This design was run with a modified .lib file in place of the original IHP SG13G2 PDK's. Gate delays, capacitances and power were changed (see the excerpt below), so these are not the results of the original IHP SG13G2. The PDK's .lef, .gds and wire RC files are unchanged.

--- src/rtl/word_rebuilder.sv ---
// ---------------------------------------------------------------------------
// word_rebuilder
//   Rebuilds 32-bit words from byte-match tokens. Each token carries a match
//   mask, a dictionary index and packed literal bytes. The module keeps a
//   FIFO-replacement dictionary that follows the compressor's update policy.
//
// Ports
//   i_clk, i_rst_n     clock, asynchronous active-low reset
//   i_flush            start of a new block: clears dictionary and error flag
//   i_valid / o_ready  token handshake (upstream)
//   i_match_mask       bit k set: byte k comes from the dictionary entry
//   i_dict_idx         referenced dictionary entry
//   i_literal          unmatched bytes packed from bit 0 upward
//   o_lit_bytes        combinational count of literal bytes in the token
//   o_valid / i_ready  rebuilt-word handshake (downstream)
//   o_word             rebuilt word (registered)
//   o_err              sticky: a token referenced an unwritten entry
// ---------------------------------------------------------------------------
module word_rebuilder #(
    parameter int unsigned DICT_DEPTH = 16,
    parameter int unsigned IDX_W      = $clog2(DICT_DEPTH)
) (
    input  logic             i_clk,
    input  logic             i_rst_n,
    input  logic             i_flush,
    input  logic             i_valid,
    output logic             o_ready,
    input  logic [3:0]       i_match_mask,
    input  logic [IDX_W-1:0] i_dict_idx,
    input  logic [31:0]      i_literal,
    output logic [2:0]       o_lit_bytes,
    output logic             o_valid,
    input  logic             i_ready,
    output logic [31:0]      o_word,
    output logic             o_err
);

    localparam int unsigned WORD_W  = 32;
    localparam int unsigned BYTES_N = 4;

    // Dictionary storage
    logic [WORD_W-1:0]     dict_q [DICT_DEPTH];
    logic [DICT_DEPTH-1:0] ent_vld_q;
    logic [IDX_W-1:0]      wr_ptr_q, wr_ptr_d;

    // Output and status registers
    logic [WORD_W-1:0]     word_q, word_d;
    logic                  valid_q, valid_d;
    logic                  err_q, err_d;

    // Combinational helpers
    logic                  accept_c;
    logic                  dict_we_c;
    logic [WORD_W-1:0]     entry_c;
    logic [WORD_W-1:0]     rebuilt_c;
    logic [1:0]            cursor_c;
    logic [2:0]            lit_cnt_c;
    logic                  full_hit_c;
    logic                  miss_ref_c;

    // Handshake: stall on flush or when the output register cannot drain
    assign o_ready  = !i_flush && (!valid_q || i_ready);
    assign accept_c = i_valid && o_ready;

    // Literal byte count for the upstream bit unpacker
    always_comb begin
        lit_cnt_c = 3'd0;
        for (int k = 0; k < BYTES_N; k++) begin
            lit_cnt_c = lit_cnt_c + {2'b00, ~i_match_mask[k]};
        end
    end
    assign o_lit_bytes = lit_cnt_c;

    // Word rebuild: matched bytes from the entry, the rest consumed in order
    // from the packed literal. The cursor wraps after the fourth literal byte,
    // which is harmless because nothing reads it afterwards.
    always_comb begin
        entry_c   = dict_q[i_dict_idx];
        rebuilt_c = '0;
        cursor_c  = 2'd0;
        for (int k = 0; k < BYTES_N; k++) begin
            if (i_match_mask[k]) begin
                rebuilt_c[8*k +: 8] = entry_c[8*k +: 8];
            end else begin
                rebuilt_c[8*k +: 8] = i_literal[{cursor_c, 3'b000} +: 8];
                cursor_c            = cursor_c + 2'd1;
            end
        end
    end

    assign full_hit_c = (i_match_mask == 4'b1111);
    assign miss_ref_c = (i_match_mask != 4'b0000) && !ent_vld_q[i_dict_idx];
    assign dict_we_c  = accept_c && !full_hit_c;

    // Next-state logic for pointer, output register and error flag
    always_comb begin
        wr_ptr_d = wr_ptr_q;
        word_d   = word_q;
        valid_d  = valid_q;
        err_d    = err_q;

        if (accept_c) begin
            word_d  = rebuilt_c;
            valid_d = 1'b1;
        end else if (i_ready) begin
            valid_d = 1'b0;
        end

        if (i_flush) begin
            wr_ptr_d = '0;
            err_d    = 1'b0;
        end else if (accept_c) begin
            if (!full_hit_c) begin
                wr_ptr_d = wr_ptr_q + IDX_W'(1);
            end
            if (miss_ref_c) begin
                err_d = 1'b1;
            end
        end
    end

    // Control and output registers
    always_ff @(posedge i_clk or negedge i_rst_n) begin
        if (!i_rst_n) begin
            wr_ptr_q <= '0;
            word_q   <= '0;
            valid_q  <= 1'b0;
            err_q    <= 1'b0;
        end else begin
            wr_ptr_q <= wr_ptr_d;
            word_q   <= word_d;
            valid_q  <= valid_d;
            err_q    <= err_d;
        end
    end

    // Dictionary entries and valid bits; the oldest entry is overwritten
    always_ff @(posedge i_clk or negedge i_rst_n) begin
        if (!i_rst_n) begin
            ent_vld_q <= '0;
            for (int e = 0; e < DICT_DEPTH; e++) begin
                dict_q[e] <= '0;
            end
        end else if (i_flush) begin
            ent_vld_q <= '0;
            for (int e = 0; e < DICT_DEPTH; e++) begin
                dict_q[e] <= '0;
            end
        end else if (dict_we_c) begin
            dict_q[wr_ptr_q]    <= rebuilt_c;
            ent_vld_q[wr_ptr_q] <= 1'b1;
        end
    end

    assign o_word  = word_q;
    assign o_valid = valid_q;
    assign o_err   = err_q;

endmodule

--- config.mk ---
export PLATFORM = ihp-sg13g2
export DESIGN_NAME = word_rebuilder
export DESIGN_NICKNAME = d
export VERILOG_FILES = /design/src/rtl/word_rebuilder.sv
export SDC_FILE = /design/constraint.sdc
export NUM_CORES = 1
export LEC_CHECK = 0
export BUFFER_PORTS_ARGS = -buffer_cell sg13g2_buf_1
export CORE_UTILIZATION = 30
export DETAILED_ROUTE_END_ITERATION = 7
export GPL_ROUTABILITY_DRIVEN = 0
export LIB_FILES = /design/modified/sg13g2_stdcell_typ_1p20V_25C.lib
export SETUP_SLACK_MARGIN = 0.15
export SLEW_MARGIN = 20
export SYNTH_ARGS = -nofsm -noshare
export SYNTH_HDL_FRONTEND = slang
export SYNTH_SLANG_ARGS = --single-unit
--- constraint.sdc ---
create_clock -name i_clk -period 2.7 [get_ports i_clk]
set_clock_uncertainty 0.1 [all_clocks]
set_input_delay 0.54 -clock i_clk [delete_from_list [all_inputs] [get_ports i_clk]]
set_output_delay 0.54 -clock i_clk [all_outputs]
set_load 0.01 [all_outputs]
--- ihp-sg13g2_excerpts/config.mk ---
# Excerpt of ihp-sg13g2/config.mk
# The design's config.mk overrides what is set with ?=.
export DONT_USE_CELLS += \
sg13g2_lgcp_1 \
sg13g2_sighold \
sg13g2_slgcp_1 \
sg13g2_dfrbp_2
export IO_PLACER_V ?= Metal2
export IO_PLACER_H ?= Metal3
export MIN_ROUTING_LAYER    ?= Metal2
export MAX_ROUTING_LAYER    ?= Metal5
--- ihp-sg13g2_excerpts/tech.lef ---
# Excerpt of ihp-sg13g2/lef/sg13g2_tech.lef
LAYER Metal2
  TYPE ROUTING ;
  DIRECTION VERTICAL ;
  PITCH 0.48 ;
  WIDTH 0.20 ;
END Metal2
LAYER Metal3
  TYPE ROUTING ;
  DIRECTION HORIZONTAL ;
  PITCH 0.42 ;
  WIDTH 0.20 ;
END Metal3
LAYER Metal4
  TYPE ROUTING ;
  DIRECTION VERTICAL ;
  PITCH 0.48 ;
  WIDTH 0.20 ;
END Metal4
LAYER Metal5
  TYPE ROUTING ;
  DIRECTION HORIZONTAL ;
  PITCH 0.42 ;
  WIDTH 0.20 ;
END Metal5
# Excerpt of ihp-sg13g2/lef/sg13g2_stdcell.lef
SITE CoreSite
  CLASS CORE ;
  SIZE 0.48 BY 3.78 ;
END CoreSite
--- ihp-sg13g2_excerpts/setRC.tcl ---
# Excerpt of ihp-sg13g2/setRC.tcl
# Resistance in kohm and capacitance in pF, per um of wire. Final timing uses extracted values instead.
set_layer_rc -layer Metal2 -resistance 2.53519E-03 -capacitance 1.69121E-04
set_layer_rc -layer Metal3 -resistance 1.54329E-03 -capacitance 1.82832E-04
set_layer_rc -layer Metal4 -resistance 6.31424E-04 -capacitance 1.66454E-04
set_layer_rc -layer Metal5 -resistance 6.84051E-04 -capacitance 8.57431E-05
set_wire_rc -signal -resistance 2.07259E-03 -capacitance 1.73072E-04
set_wire_rc -clock -resistance 2.48603E-03 -capacitance 1.44812E-04
--- ihp-sg13g2_excerpts/modified/cells.lib ---
/* modified .lib: these are not the original PDK's values */
/* Excerpt of the modified library that the flow read. It holds, for a selection of cell families,
   the type with the most instances after synthesis of run 1. Some cells of the worst setup path
   after synthesis of run 1 are included. Delay tables are given for some arcs of that path, cut to
   the rows and columns near its slews and loads. The other tables are samples, cut to their first
   index points. Other cells, attributes and tables are omitted. */
/* /design/modified/sg13g2_stdcell_typ_1p20V_25C.lib (modified) */
library (sg13g2_stdcell_typ_1p20V_25C) {
  delay_model : table_lookup;
  capacitive_load_unit (1,pf);
  leakage_power_unit : "1pW";
  time_unit : "1ns";
  voltage_unit : "1V";
  nom_voltage : 1.2;
  power_lut_template (POWER_7x7ds1) {
    variable_1 : input_transition_time;
    variable_2 : total_output_net_capacitance;
  }
  lu_table_template (TIMING_DELAY_7x7ds1) {
    variable_1 : input_net_transition;
    variable_2 : total_output_net_capacitance;
  }
  power_lut_template (passive_POWER_7x1ds1) {
    variable_1 : input_transition_time;
  }
  cell (sg13g2_a22oi_1) {
    area : 10.8486;
    cell_leakage_power : 279.119;
    pin (Y) {
      direction : "output";
      function : "!((A1*A2)+(B1*B2))";
      timing () {
        related_pin : "A1";
        timing_sense : negative_unate;
        timing_type : combinational;
        cell_rise (TIMING_DELAY_7x7ds1) {
          index_1 ("0.0186, 0.0966, 0.174");
          index_2 ("0.001, 0.0234");
          values ( \
            "0.0546161, 0.187406", \
            "0.0828483, 0.221045", \
            "0.099637, 0.249045" \
          );
        }
      }
    }
    pin (A1) {
      direction : "input";
      capacitance : 0.00316568;
    }
    pin (A2) {
      direction : "input";
      capacitance : 0.0031576;
    }
    pin (B1) {
      direction : "input";
      capacitance : 0.00309863;
    }
    pin (B2) {
      direction : "input";
      capacitance : 0.0030757;
    }
  }
  cell (sg13g2_and2_1) {
    area : 9.072;
    cell_leakage_power : 235.313;
    pin (X) {
      direction : "output";
      function : "(A*B)";
      timing () {
        related_pin : "A";
        timing_sense : positive_unate;
        timing_type : combinational;
        cell_rise (TIMING_DELAY_7x7ds1) {
          index_1 ("0.0186, 0.0966, 0.174");
          index_2 ("0.001, 0.0234, 0.039");
          values ( \
            "0.0908276, 0.185062, 0.244935", \
            "0.134927, 0.230496, 0.290265", \
            "0.163867, 0.260567, 0.320646" \
          );
        }
      }
    }
    pin (A) {
      direction : "input";
      capacitance : 0.00266969;
    }
    pin (B) {
      direction : "input";
      capacitance : 0.00266293;
    }
  }
  cell (sg13g2_buf_2) {
    area : 9.072;
    cell_leakage_power : 285.026;
    pin (X) {
      direction : "output";
      function : "A";
      timing () {
        related_pin : "A";
        timing_sense : positive_unate;
        timing_type : combinational;
        cell_fall (TIMING_DELAY_7x7ds1) {
          index_1 ("0.0186, 0.0966");
          index_2 ("0.001, 0.0468");
          values ( \
            "0.0732572, 0.147082", \
            "0.116794, 0.192179" \
          );
        }
      }
    }
    pin (A) {
      direction : "input";
      capacitance : 0.00301215;
    }
  }
  cell (sg13g2_buf_8) {
    area : 23.5872;
    pin (X) {
      direction : "output";
      function : "A";
      timing () {
        related_pin : "A";
        timing_sense : positive_unate;
        timing_type : combinational;
        cell_fall (TIMING_DELAY_7x7ds1) {
          index_1 ("0.0186, 0.0966");
          index_2 ("0.001, 0.1872");
          values ( \
            "0.075649, 0.154301", \
            "0.120238, 0.200341" \
          );
        }
      }
    }
    pin (A) {
      direction : "input";
      capacitance : 0.00985065;
    }
  }
  cell (sg13g2_dfrbpq_1) {
    area : 48.9888;
    cell_leakage_power : 602.409;
    pin (Q) {
      direction : "output";
      function : "IQ";
      timing () {
        related_pin : "CLK";
        timing_sense : non_unate;
        timing_type : rising_edge;
        cell_rise (TIMING_DELAY_7x7ds1) {
          index_1 ("0.0186, 0.0966, 0.174");
          index_2 ("0.001, 0.0234");
          values ( \
            "0.167254, 0.237065", \
            "0.207455, 0.277881", \
            "0.234921, 0.305218" \
          );
        }
      }
    }
    pin (CLK) {
      direction : "input";
      capacitance : 0.00340671;
      internal_power () {
        rise_power (passive_POWER_7x1ds1) {
          index_1 ("0.0186, 0.0966, 0.174");
          values ( \
            "0.0086165, 0.00831519, 0.00833578" \
          );
        }
      }
    }
    pin (D) {
      direction : "input";
      capacitance : 0.00174613;
    }
    pin (RESET_B) {
      direction : "input";
      capacitance : 0.00625659;
    }
    ff (IQ,IQN) {
      clear : "RESET_B'";
      clocked_on : "CLK";
      next_state : "D";
    }
  }
  cell (sg13g2_inv_1) {
    area : 5.4432;
    cell_leakage_power : 105.215;
    pin (Y) {
      direction : "output";
      function : "!(A)";
      timing () {
        related_pin : "A";
        timing_sense : negative_unate;
        timing_type : combinational;
        cell_rise (TIMING_DELAY_7x7ds1) {
          index_1 ("0.0186, 0.0966, 0.174");
          index_2 ("0.001, 0.0234");
          values ( \
            "0.0306414, 0.126496", \
            "0.0593518, 0.189795", \
            "0.0736944, 0.239935" \
          );
        }
      }
    }
    pin (A) {
      direction : "input";
      capacitance : 0.00286745;
    }
  }
  cell (sg13g2_mux2_1) {
    area : 18.144;
    cell_leakage_power : 322.704;
    pin (X) {
      direction : "output";
      function : "(!S*A0)+(S*A1)";
      timing () {
        related_pin : "A0";
        timing_sense : positive_unate;
        timing_type : combinational;
        cell_rise (TIMING_DELAY_7x7ds1) {
          index_1 ("0.0186, 0.0966");
          index_2 ("0.001, 0.0234");
          values ( \
            "0.0707639, 0.134018", \
            "0.102573, 0.166126" \
          );
        }
      }
      internal_power () {
        related_pin : "S";
        rise_power (POWER_7x7ds1) {
          index_1 ("0.0186, 0.0966, 0.174");
          index_2 ("0.001, 0.0234, 0.039");
          values ( \
            "0.00753372, 0.00784962, 0.00787244", \
            "0.00745791, 0.00775779, 0.00780626", \
            "0.00743201, 0.00767313, 0.00772425" \
          );
        }
      }
    }
    pin (A0) {
      direction : "input";
      capacitance : 0.00272494;
    }
    pin (A1) {
      direction : "input";
      capacitance : 0.00282692;
    }
    pin (S) {
      direction : "input";
      capacitance : 0.0049493;
    }
  }
  cell (sg13g2_nand3_1) {
    area : 9.072;
    cell_leakage_power : 178.729;
    pin (Y) {
      direction : "output";
      function : "!(A*B*C)";
      timing () {
        related_pin : "A";
        timing_sense : negative_unate;
        timing_type : combinational;
        cell_rise (TIMING_DELAY_7x7ds1) {
          index_1 ("0.0186, 0.0966, 0.174");
          index_2 ("0.001, 0.0234");
          values ( \
            "0.0350975, 0.12246", \
            "0.0675331, 0.181344", \
            "0.0836282, 0.228137" \
          );
        }
      }
      internal_power () {
        related_pin : "C";
        rise_power (POWER_7x7ds1) {
          index_1 ("0.0186, 0.0966, 0.174");
          index_2 ("0.001, 0.0234, 0.039");
          values ( \
            "0.00204897, 0.00205935, 0.00202484", \
            "0.001864, 0.0019664, 0.00196134", \
            "0.00191617, 0.00191726, 0.00194495" \
          );
        }
      }
    }
    pin (A) {
      direction : "input";
      capacitance : 0.00397408;
    }
    pin (B) {
      direction : "input";
      capacitance : 0.0041531;
    }
    pin (C) {
      direction : "input";
      capacitance : 0.00411125;
    }
  }
  cell (sg13g2_nor2b_1) {
    area : 9.072;
    cell_leakage_power : 256.608;
    pin (Y) {
      direction : "output";
      function : "!(A+!B_N)";
    }
    pin (A) {
      direction : "input";
      capacitance : 0.00330353;
    }
    pin (B_N) {
      direction : "input";
      capacitance : 0.0025605;
    }
  }
  cell (sg13g2_nor3_1) {
    area : 9.072;
    pin (Y) {
      direction : "output";
      function : "!(A+B+C)";
      timing () {
        related_pin : "A";
        timing_sense : negative_unate;
        timing_type : combinational;
        cell_fall (TIMING_DELAY_7x7ds1) {
          index_1 ("0.3294, 0.6408");
          index_2 ("0.001, 0.0234, 0.039");
          values ( \
            "0.125468, 0.264364, 0.328387", \
            "0.167008, 0.362263, 0.4493" \
          );
        }
      }
    }
    pin (A) {
      direction : "input";
      capacitance : 0.00340241;
    }
    pin (B) {
      direction : "input";
      capacitance : 0.00341515;
    }
    pin (C) {
      direction : "input";
      capacitance : 0.0032756;
    }
  }
  cell (sg13g2_nor4_1) {
    area : 10.8864;
    pin (Y) {
      direction : "output";
      function : "!(A+B+C+D)";
      timing () {
        related_pin : "B";
        timing_sense : negative_unate;
        timing_type : combinational;
        cell_rise (TIMING_DELAY_7x7ds1) {
          index_1 ("0.0186, 0.0966");
          index_2 ("0.001, 0.0234");
          values ( \
            "0.135387, 0.460936", \
            "0.165963, 0.493011" \
          );
        }
      }
    }
    pin (A) {
      direction : "input";
      capacitance : 0.00337503;
    }
    pin (B) {
      direction : "input";
      capacitance : 0.00339339;
    }
    pin (C) {
      direction : "input";
      capacitance : 0.00335873;
    }
    pin (D) {
      direction : "input";
      capacitance : 0.00320083;
    }
  }
  cell (sg13g2_o21ai_1) {
    area : 9.072;
    cell_leakage_power : 141.837;
    pin (Y) {
      direction : "output";
      function : "!((A1+A2)*B1)";
      timing () {
        related_pin : "A1";
        timing_sense : negative_unate;
        timing_type : combinational;
        cell_rise (TIMING_DELAY_7x7ds1) {
          index_1 ("0.0186, 0.0966");
          index_2 ("0.001, 0.0234, 0.039");
          values ( \
            "0.0929097, 0.310842, 0.460068", \
            "0.132534, 0.355884, 0.505504" \
          );
        }
      }
    }
    pin (A1) {
      direction : "input";
      capacitance : 0.00458531;
    }
    pin (A2) {
      direction : "input";
      capacitance : 0.00454322;
    }
    pin (B1) {
      direction : "input";
      capacitance : 0.0043651;
    }
  }
  cell (sg13g2_or2_1) {
    area : 9.072;
    cell_leakage_power : 267.705;
    pin (X) {
      direction : "output";
      function : "(A+B)";
      timing () {
        related_pin : "A";
        timing_sense : positive_unate;
        timing_type : combinational;
        cell_rise (TIMING_DELAY_7x7ds1) {
          index_1 ("0.0186, 0.0966");
          index_2 ("0.001, 0.0234");
          values ( \
            "0.0839864, 0.182288", \
            "0.13936, 0.238442" \
          );
        }
      }
    }
    pin (A) {
      direction : "input";
      capacitance : 0.00234531;
    }
    pin (B) {
      direction : "input";
      capacitance : 0.00218226;
    }
  }
  cell (sg13g2_xnor2_1) {
    area : 14.5152;
    cell_leakage_power : 239.563;
    pin (Y) {
      direction : "output";
      function : "!(A^B)";
      timing () {
        related_pin : "A";
        timing_sense : non_unate;
        timing_type : combinational;
        cell_rise (TIMING_DELAY_7x7ds1) {
          index_1 ("0.0186, 0.0966, 0.174");
          index_2 ("0.001, 0.0234, 0.039");
          values ( \
            "0.0522203, 0.178958, 0.265293", \
            "0.0786603, 0.20984, 0.296524", \
            "0.0950853, 0.236512, 0.323945" \
          );
        }
      }
    }
    pin (A) {
      direction : "input";
      capacitance : 0.00528448;
    }
    pin (B) {
      direction : "input";
      capacitance : 0.00478301;
    }
  }
}
The following results are with the modified .lib, not the original.
==> The excerpt's cells in the synthesized netlist of run 1 <==
{ "synth_cells_by_type": {"columns": ["cell", "n", "area_um2"], "rows": [
  ["dfrbpq_1", 566, 27727.7],
  ["nand3_1", 536, 4862.6],
  ["o21ai_1", 329, 2984.7],
  ["mux2_1", 253, 4590.4],
  ["buf_2", 135, 1224.7],
  ["nor2b_1", 114, 1034.2],
  ["a22oi_1", 78, 846.2],
  ["buf_8", 34, 802.0],
  ["inv_1", 33, 179.6],
  ["nor3_1", 27, 244.9],
  ["and2_1", 21, 190.5],
  ["or2_1", 16, 145.2],
  ["nor4_1", 6, 65.3],
  ["xnor2_1", 4, 58.1],
  ["other types (23)", 850, 11116.8],
  ["total", 3002, 56072.9]
]} }

==> Worst setup path after synthesis of run 1, arc by arc <==
Ideal clock, no wire load.
{ "synth_path_start": {"path_type": "input -> output", "port_arrival_ns": 0.5400} }
{ "synth_arcs": {"columns": ["cell", "pins", "edge_in_out", "input_transition_ns", "output_load_pF", "cell_delay_ns"], "rows": [
  ["buf_8", "A to X", "fall to fall", 0.0000, 0.0426, 0.0825],
  ["buf_4", "A to X", "fall to fall", 0.0369, 0.0456, 0.1227],
  ["buf_4", "A to X", "fall to fall", 0.0591, 0.0346, 0.1264],
  ["buf_2", "A to X", "fall to fall", 0.0503, 0.0306, 0.1390],
  ["nor4_1", "B to Y", "fall to rise", 0.0709, 0.0158, 0.3720],
  ["nor3_1", "A to Y", "rise to fall", 0.3968, 0.0100, 0.1952]
]} }
{ "synth_path_end": {"arrival_time_ns": 1.5778, "required_time_ns": 2.0600, "slack_ns": 0.4822} }

The following results are with the modified .lib, not the original.
==> out/results.ini, run 1 <==
[synthesis]
ys_seq_area_share_pct=49.4
avgSynthCellArea_um2=18.7
synth_area_um2=56100
ys_ff_latch=566
ys_types=37
yosys_warnings=1
syn-num-nets=3047
ys.flop_type=dfrbpq_1
netlist_instances=3002

[clocking]
clock_path_buffers=3
htreeDepth=4
cts_made_buffers=88
cts.sinks=566
worstSkewPairLatency_ps=470
cts_tree=built
clk_transition_reported_paths_ps=30
ctsRootBufferMaster=buf_16
cts_setup_buffers=0

[placement]
place_hpwl_mm=107
port_buffers=82

[drt]
wl_per_cell_um=39.0
drt-total-wl_mm=138
metal2_length_mm=66.9
drt_pass1_iterations=5
vias=25600
avgViaCountPerCell=7.22
wl_metal3_mm=64.5
antenna_left=0
wl_metal4_mm=6.64
drt_iter0_drc=1663
drc=0

[floorplan]
core.rowCount=114
n_tap_cell=0
fp.dieW_um=467
dieArea_um2=218000
core_area_um2=186000
die_h_um=467
ios=83
start_util_pct=30.1

[worst_setup_path]
endpoint_kind=flop
path_buf_inv=3
cp_slowest_stage_delay_ps=500
criticalPathCategory=in2reg
required_ps=2880
cp_cell_sequence=buf_1 -> nor2b_1 -> buf_1 -> nand3_1 -> nor3_1 -> buf_2 -> nand3_1 -> nand4_1
cp-start-kind=input pin
critPathSlowestCell=nor3_1
arrival_ps=2670
path_delay_family=simple AND/OR/NAND/NOR gates
critPathMaxFanout=8

[sta]
hold_viol=0
period_needed_ps=2490
setup_viol=0
worst_pin_slew_ps=687
drv_fanout=1
grt_setup_unrepaired=no
max_freq_mhz=402
drv_slew=0
period_share_pct=92.1
relSlewSlack_pct=72.6

[power_and_ir_drop]
totalPowerFinal_mw=16.5
ir_worst_vdd_uv=16500
power_leakage_nw=18200
powerDensity_nw_per_um2=259

[final_layout]
finalCoreUtilization_pct=34.3
area_delta_synth_final_pct=13.9
layout.nets=3583
num-fill-cells=11700
drive_above_1_share_pct=11.4
diodes=0

[grt]
antenna_found_initial=0
grt_pass1_vias=26000
grt_max_degree=17
grt_overflow=0
grt_usage_pct=8.04
grt_pass1_wl_mm=202

[flow_run]
drv_cap=0

[outcome]
status=finished with violations
violations=fanout limit

[worst_hold_path]
hold_class=reg2reg

[path summary, 6_finish.rpt]
check	from	to	slack [ps]	depth (start not counted)
worst max-delay path	i_valid	dict_q[111]	210	8
worst min-delay path	o_word[25]	o_word[25]	220	1
worst max register to register	wr_ptr_q[0]	dict_q[498]	270	7
worst min register to register	o_word[25]	o_word[25]	220	1
max in group asynchronous	i_rst_n	dict_q[72]	530	5
min in group asynchronous	i_rst_n	dict_q[301]	820	2
[routing by layer]
layer / global-route usage, % / part of all wire, % / vias up
Metal5: 0 / 0.059 / -
Metal4: 0.333 / 4.8 / 8
Metal3: 13.7 / 47 / 829
Metal2: 18.6 / 48 / 12400
Metal1: - / - / 12400
[report_power, final]
part           total (mW)  internal, mW  switching, mW
Sequential           9.05          8.99         0.0612
Clock                6.13          3.13           2.98
Combinational        1.36         0.441          0.923
Total                16.5          12.6           3.97
[through the flow]
stage               area, um^2  std cells  setup WS, ps  setup TNS (ps)  hold WS (ps)
floorplan                56100       3002           482               0           206
global placement         59400       3447          -224           -5450           220
detailed placement       59400       3448          -204           -6820           218
CTS                      63800       3546           180               0           228
global route             63900       3546           166               0           239
finish                   63900       3546           212               0           225
[worst register-to-register path: cells and delay by family (launching register included)]
family	cells	stage delay, ps
buffers and inverters	3	850
and+or+nand+nor	3	1020
AOI/OAI and AO/OA	1	100
DFF	1	240
[placed cells by master (no fill, tap or decap), types with 41 or more instances in the layout]
| master | n |
|---|---|
| nor2b_1 | 114 |
| buf_16 | 98 |
| buf_4 | 72 |
| mux2_1 | 253 |
| buf_1 | 554 |
| nand2b_1 | 49 |
| nor2_1 | 99 |
| a21o_1 | 41 |
| nand2_1 | 191 |
| dfrbpq_1 | 566 |
| o21ai_1 | 329 |
| nand3_1 | 536 |
| mux4_1 | 102 |
| buf_8 | 54 |
| a22oi_1 | 78 |
| a221oi_1 | 42 |
| buf_2 | 158 |
[logic make-up (layout without fill, tap and decap cells)]
logic type | count (synthesis) | count (layout) | synth area share (%)
mux | 355 | 355 | 15.1
compound gates | 522 | 522 | 9.37
buf+inv | 430 | 974 | 8.31
xor+xnor | 5 | 5 | 0.129
simple gates | 1124 | 1124 | 17.6
flops | 566 | 566 | 49.4
[Yosys cell counts (all sizes together) (27+ instances only)]
cell | n | area share, %
a21oi | 32 | 0.52
nor2 | 104 | 1.4
nand2 | 194 | 2.5
mux4 | 102 | 6.9
a22oi | 78 | 1.5
mux2 | 253 | 8.2
o21ai | 329 | 5.3
nand2b | 50 | 0.82
buf | 393 | 7.9
a21o | 41 | 0.93
nand3 | 536 | 8.7
inv | 37 | 0.39
a221oi | 42 | 1.1
dfrbpq | 566 | 49
nor3 | 27 | 0.44
nor2b | 117 | 1.9
[repair_timing]
action | 4_1_cts | 5_1_grt
setup endpoints to repair | 0 | 9
gates resized for setup | 0 | 8
hold buffers | 0 | 0
[sequential cells by signal (all words and copies together), names as in the netlist]
name,cells
o_valid,1
o_word,32
dict_q,512
ent_vld_q,16
wr_ptr_q,4
o_err,1
[cell type report]
type | count | area, um^2 | area share [%]
Clock inverter | 1 | 7.26 | 0.0114
Clock buffer | 97 | 4400 | 6.89
Inverter | 37 | 216 | 0.338
Multi-Input combinational cell | 2006 | 23700 | 37.1
Sequential cell | 566 | 27700 | 43.4
Timing Repair Buffer | 839 | 7820 | 12.2
No activity file was read; power rests on OpenSTA's default activity.
==> inputs of run 2 (changes only) <==
--- a/config.mk
+++ b/config.mk
@@ -6,6 +6,7 @@
 export NUM_CORES = 1
 export LEC_CHECK = 0
 export BUFFER_PORTS_ARGS = -buffer_cell sg13g2_buf_1
+export CORE_ASPECT_RATIO = 0.5
 export CORE_UTILIZATION = 30
 export DETAILED_ROUTE_END_ITERATION = 7
 export GPL_ROUTABILITY_DRIVEN = 0
The following results are with the modified .lib, not the original.
==> run 2 against run 1 <==
The run still ends with fanout limit unresolved; combinational power about the same; cell count decreased by 1.1%; first-iteration DRC count increased by 13%; via count about the same; design area decreased by 0.72%; non-clock buffer count decreased by 39; register-to-register slack improved by 40 ps; sequential power about the same; worst setup slack got worse by 52 ps; clock power about the same; utilization about the same; maximum frequency decreased by 2.1%.
==> out/results.ini, run 2 (same netlist as run 1, synthesis figures left out) <==
[floorplan]
n_tap_cell=0  ; unchanged
ios=83  ; unchanged
dieArea_um2=220000  ; +0.84%
fp.dieW_um=646  ; +38%
start_util_pct=30.3  ; +0.22 points
die_h_um=341  ; -27%
core.rowCount=80  ; -30%
core_area_um2=185000  ; -0.74%

[sta]
setup_viol=0  ; unchanged
max_freq_mhz=394  ; -2.1%
drv_slew=0  ; unchanged
relSlewSlack_pct=73.2  ; +0.62 points
drv_fanout=1  ; unchanged
worst_pin_slew_ps=672  ; -15.6 ps
grt_setup_unrepaired=no
fin_setup_tns_ps=0  ; unchanged
period_share_pct=94.1  ; +1.9 points
worst_slack_ps=160  ; -52.2 ps
period_needed_ps=2540  ; +52.2 ps
hold_viol=0  ; unchanged

[final_layout]
largest_register_ffs=512  ; unchanged
finalCoreUtilization_pct=34.3  ; about the same
drive_above_1_share_pct=11.6  ; +0.18 points
final_common_cell=dfrbpq_1
layout.nets=3544  ; -1.1%
area_delta_synth_final_pct=13.1
diodes=0  ; unchanged
design_area_um2=63400  ; -0.72%
num-fill-cells=11500  ; -1.5%
final_cell_mix=dfrbpq_1 (566), nand3_1 (536), buf_1 (511)
regMostFlops=dict_q

[flow_run]
drv_cap=0  ; unchanged

[placement]
dp_slack_ps=-222  ; -18.4 ps
place_hpwl_mm=102  ; -4.4%
port_buffers=82  ; unchanged
place_area_um2=59000  ; -0.72%

[clocking]
clock_path_buffers=3  ; unchanged
ctsRootBufferMaster=buf_16
worstSkewPairLatency_ps=440  ; -30 ps
htreeDepth=4  ; unchanged
cts_setup_buffers=0  ; unchanged
cts_hold_buf=0  ; unchanged
cts.sinks=566  ; unchanged
clk_transition_reported_paths_ps=30  ; about the same
cts_tree=built
cts_made_buffers=88  ; unchanged
ctsResizeCount=0  ; unchanged

[grt]
grt_max_degree=17  ; unchanged
grt_usage_pct=7.68  ; -0.36 points
grt_overflow=0  ; unchanged
grt_pass1_vias=26200  ; +0.45%
antenna_found_initial=0  ; unchanged
grt_pass1_wl_mm=200  ; -1.1%

[worst_setup_path]
arrival_ps=2730  ; +60 ps
endpoint_kind=flop
critPathMaxFanout=8  ; unchanged
required_ps=2890  ; about the same
criticalPathCategory=in2reg
cp-start-kind=input pin

[power_and_ir_drop]
powerDensity_nw_per_um2=261  ; +0.68%
totalPowerFinal_mw=16.5  ; about the same
power_leakage_nw=18100  ; -0.59%
ir_worst_vdd_uv=9830  ; -41%

[drt]
vias=25600  ; +0.012%
antenna_left=0  ; unchanged
wl_per_cell_um=38.3  ; -1.6%
drt-total-wl_mm=134  ; -2.7%
drt_pass1_iterations=5  ; unchanged
drt_iter0_drc=1881  ; +13%
drc=0  ; unchanged
avgViaCountPerCell=7.30  ; +1.1%

[outcome]
violations=fanout limit
status=finished with violations

[worst_hold_path]
hold_class=reg2reg

run 2: cell types whose count changed in the layout (fill, tap and decap cells not counted), sizes merged:
cell  change
buf      -39
run 2: where the power goes:
part           internal (mW)  switching (mW)
Sequential              8.99          0.0600
Combinational          0.432           0.907
Clock                   3.13            3.00
Total                   12.5            3.97
run 2: per-layer routing:
| metal | vias to the layer above | routed length, um | GRT usage (%) |
|---|---|---|---|
| Metal1 | 12300 | - | - |
| Metal2 | 12500 | 67400 | 18.4 |
| Metal3 | 855 | 59600 | 12.4 |
| Metal4 | 16 | 7220 | 0.474 |
| Metal5 | - | 180 | 0.00153 |
run 2: final cells by class:
| type | count | area, um^2 | area share, % |
|---|---|---|---|
| Inverter | 37 | 216 | 0.340 |
| Sequential cell | 566 | 27700 | 43.7 |
| Timing Repair Buffer | 800 | 7380 | 11.6 |
| Multi-Input combinational cell | 2006 | 23700 | 37.4 |
| Clock inverter | 1 | 7.26 | 0.0114 |
| Clock buffer | 97 | 4400 | 6.94 |
run 2: stage by stage:
step                      instances  hold slack (ps)
final                          3507              224
after global routing           3507              241
after CTS                      3507              229
after detailed placement       3409              217
after global placement         3405              215
after floorplan                3002              206
run 2: path summary, 6_finish.rpt:
path,to,slack [ps],startpoint,depth (start not counted)
worst max-delay path,dict_q[464],160,i_match_mask[1],9
worst min-delay path,o_word[30],220,o_word[30],1
worst max register to register,dict_q[178],310,o_valid,9
worst min register to register,o_word[30],220,o_word[30],1
max in group asynchronous,dict_q[490],610,i_rst_n,5
min in group asynchronous,dict_q[304],810,i_rst_n,2
run 2: critical path: stages:
cell      delay [ps]
buf_1            250
buf_1            170
buf_1            230
mux2_1           200
nand2_1           60
o21ai_1          170
a221oi_1         590
buf_4            370
o21ai_1          130
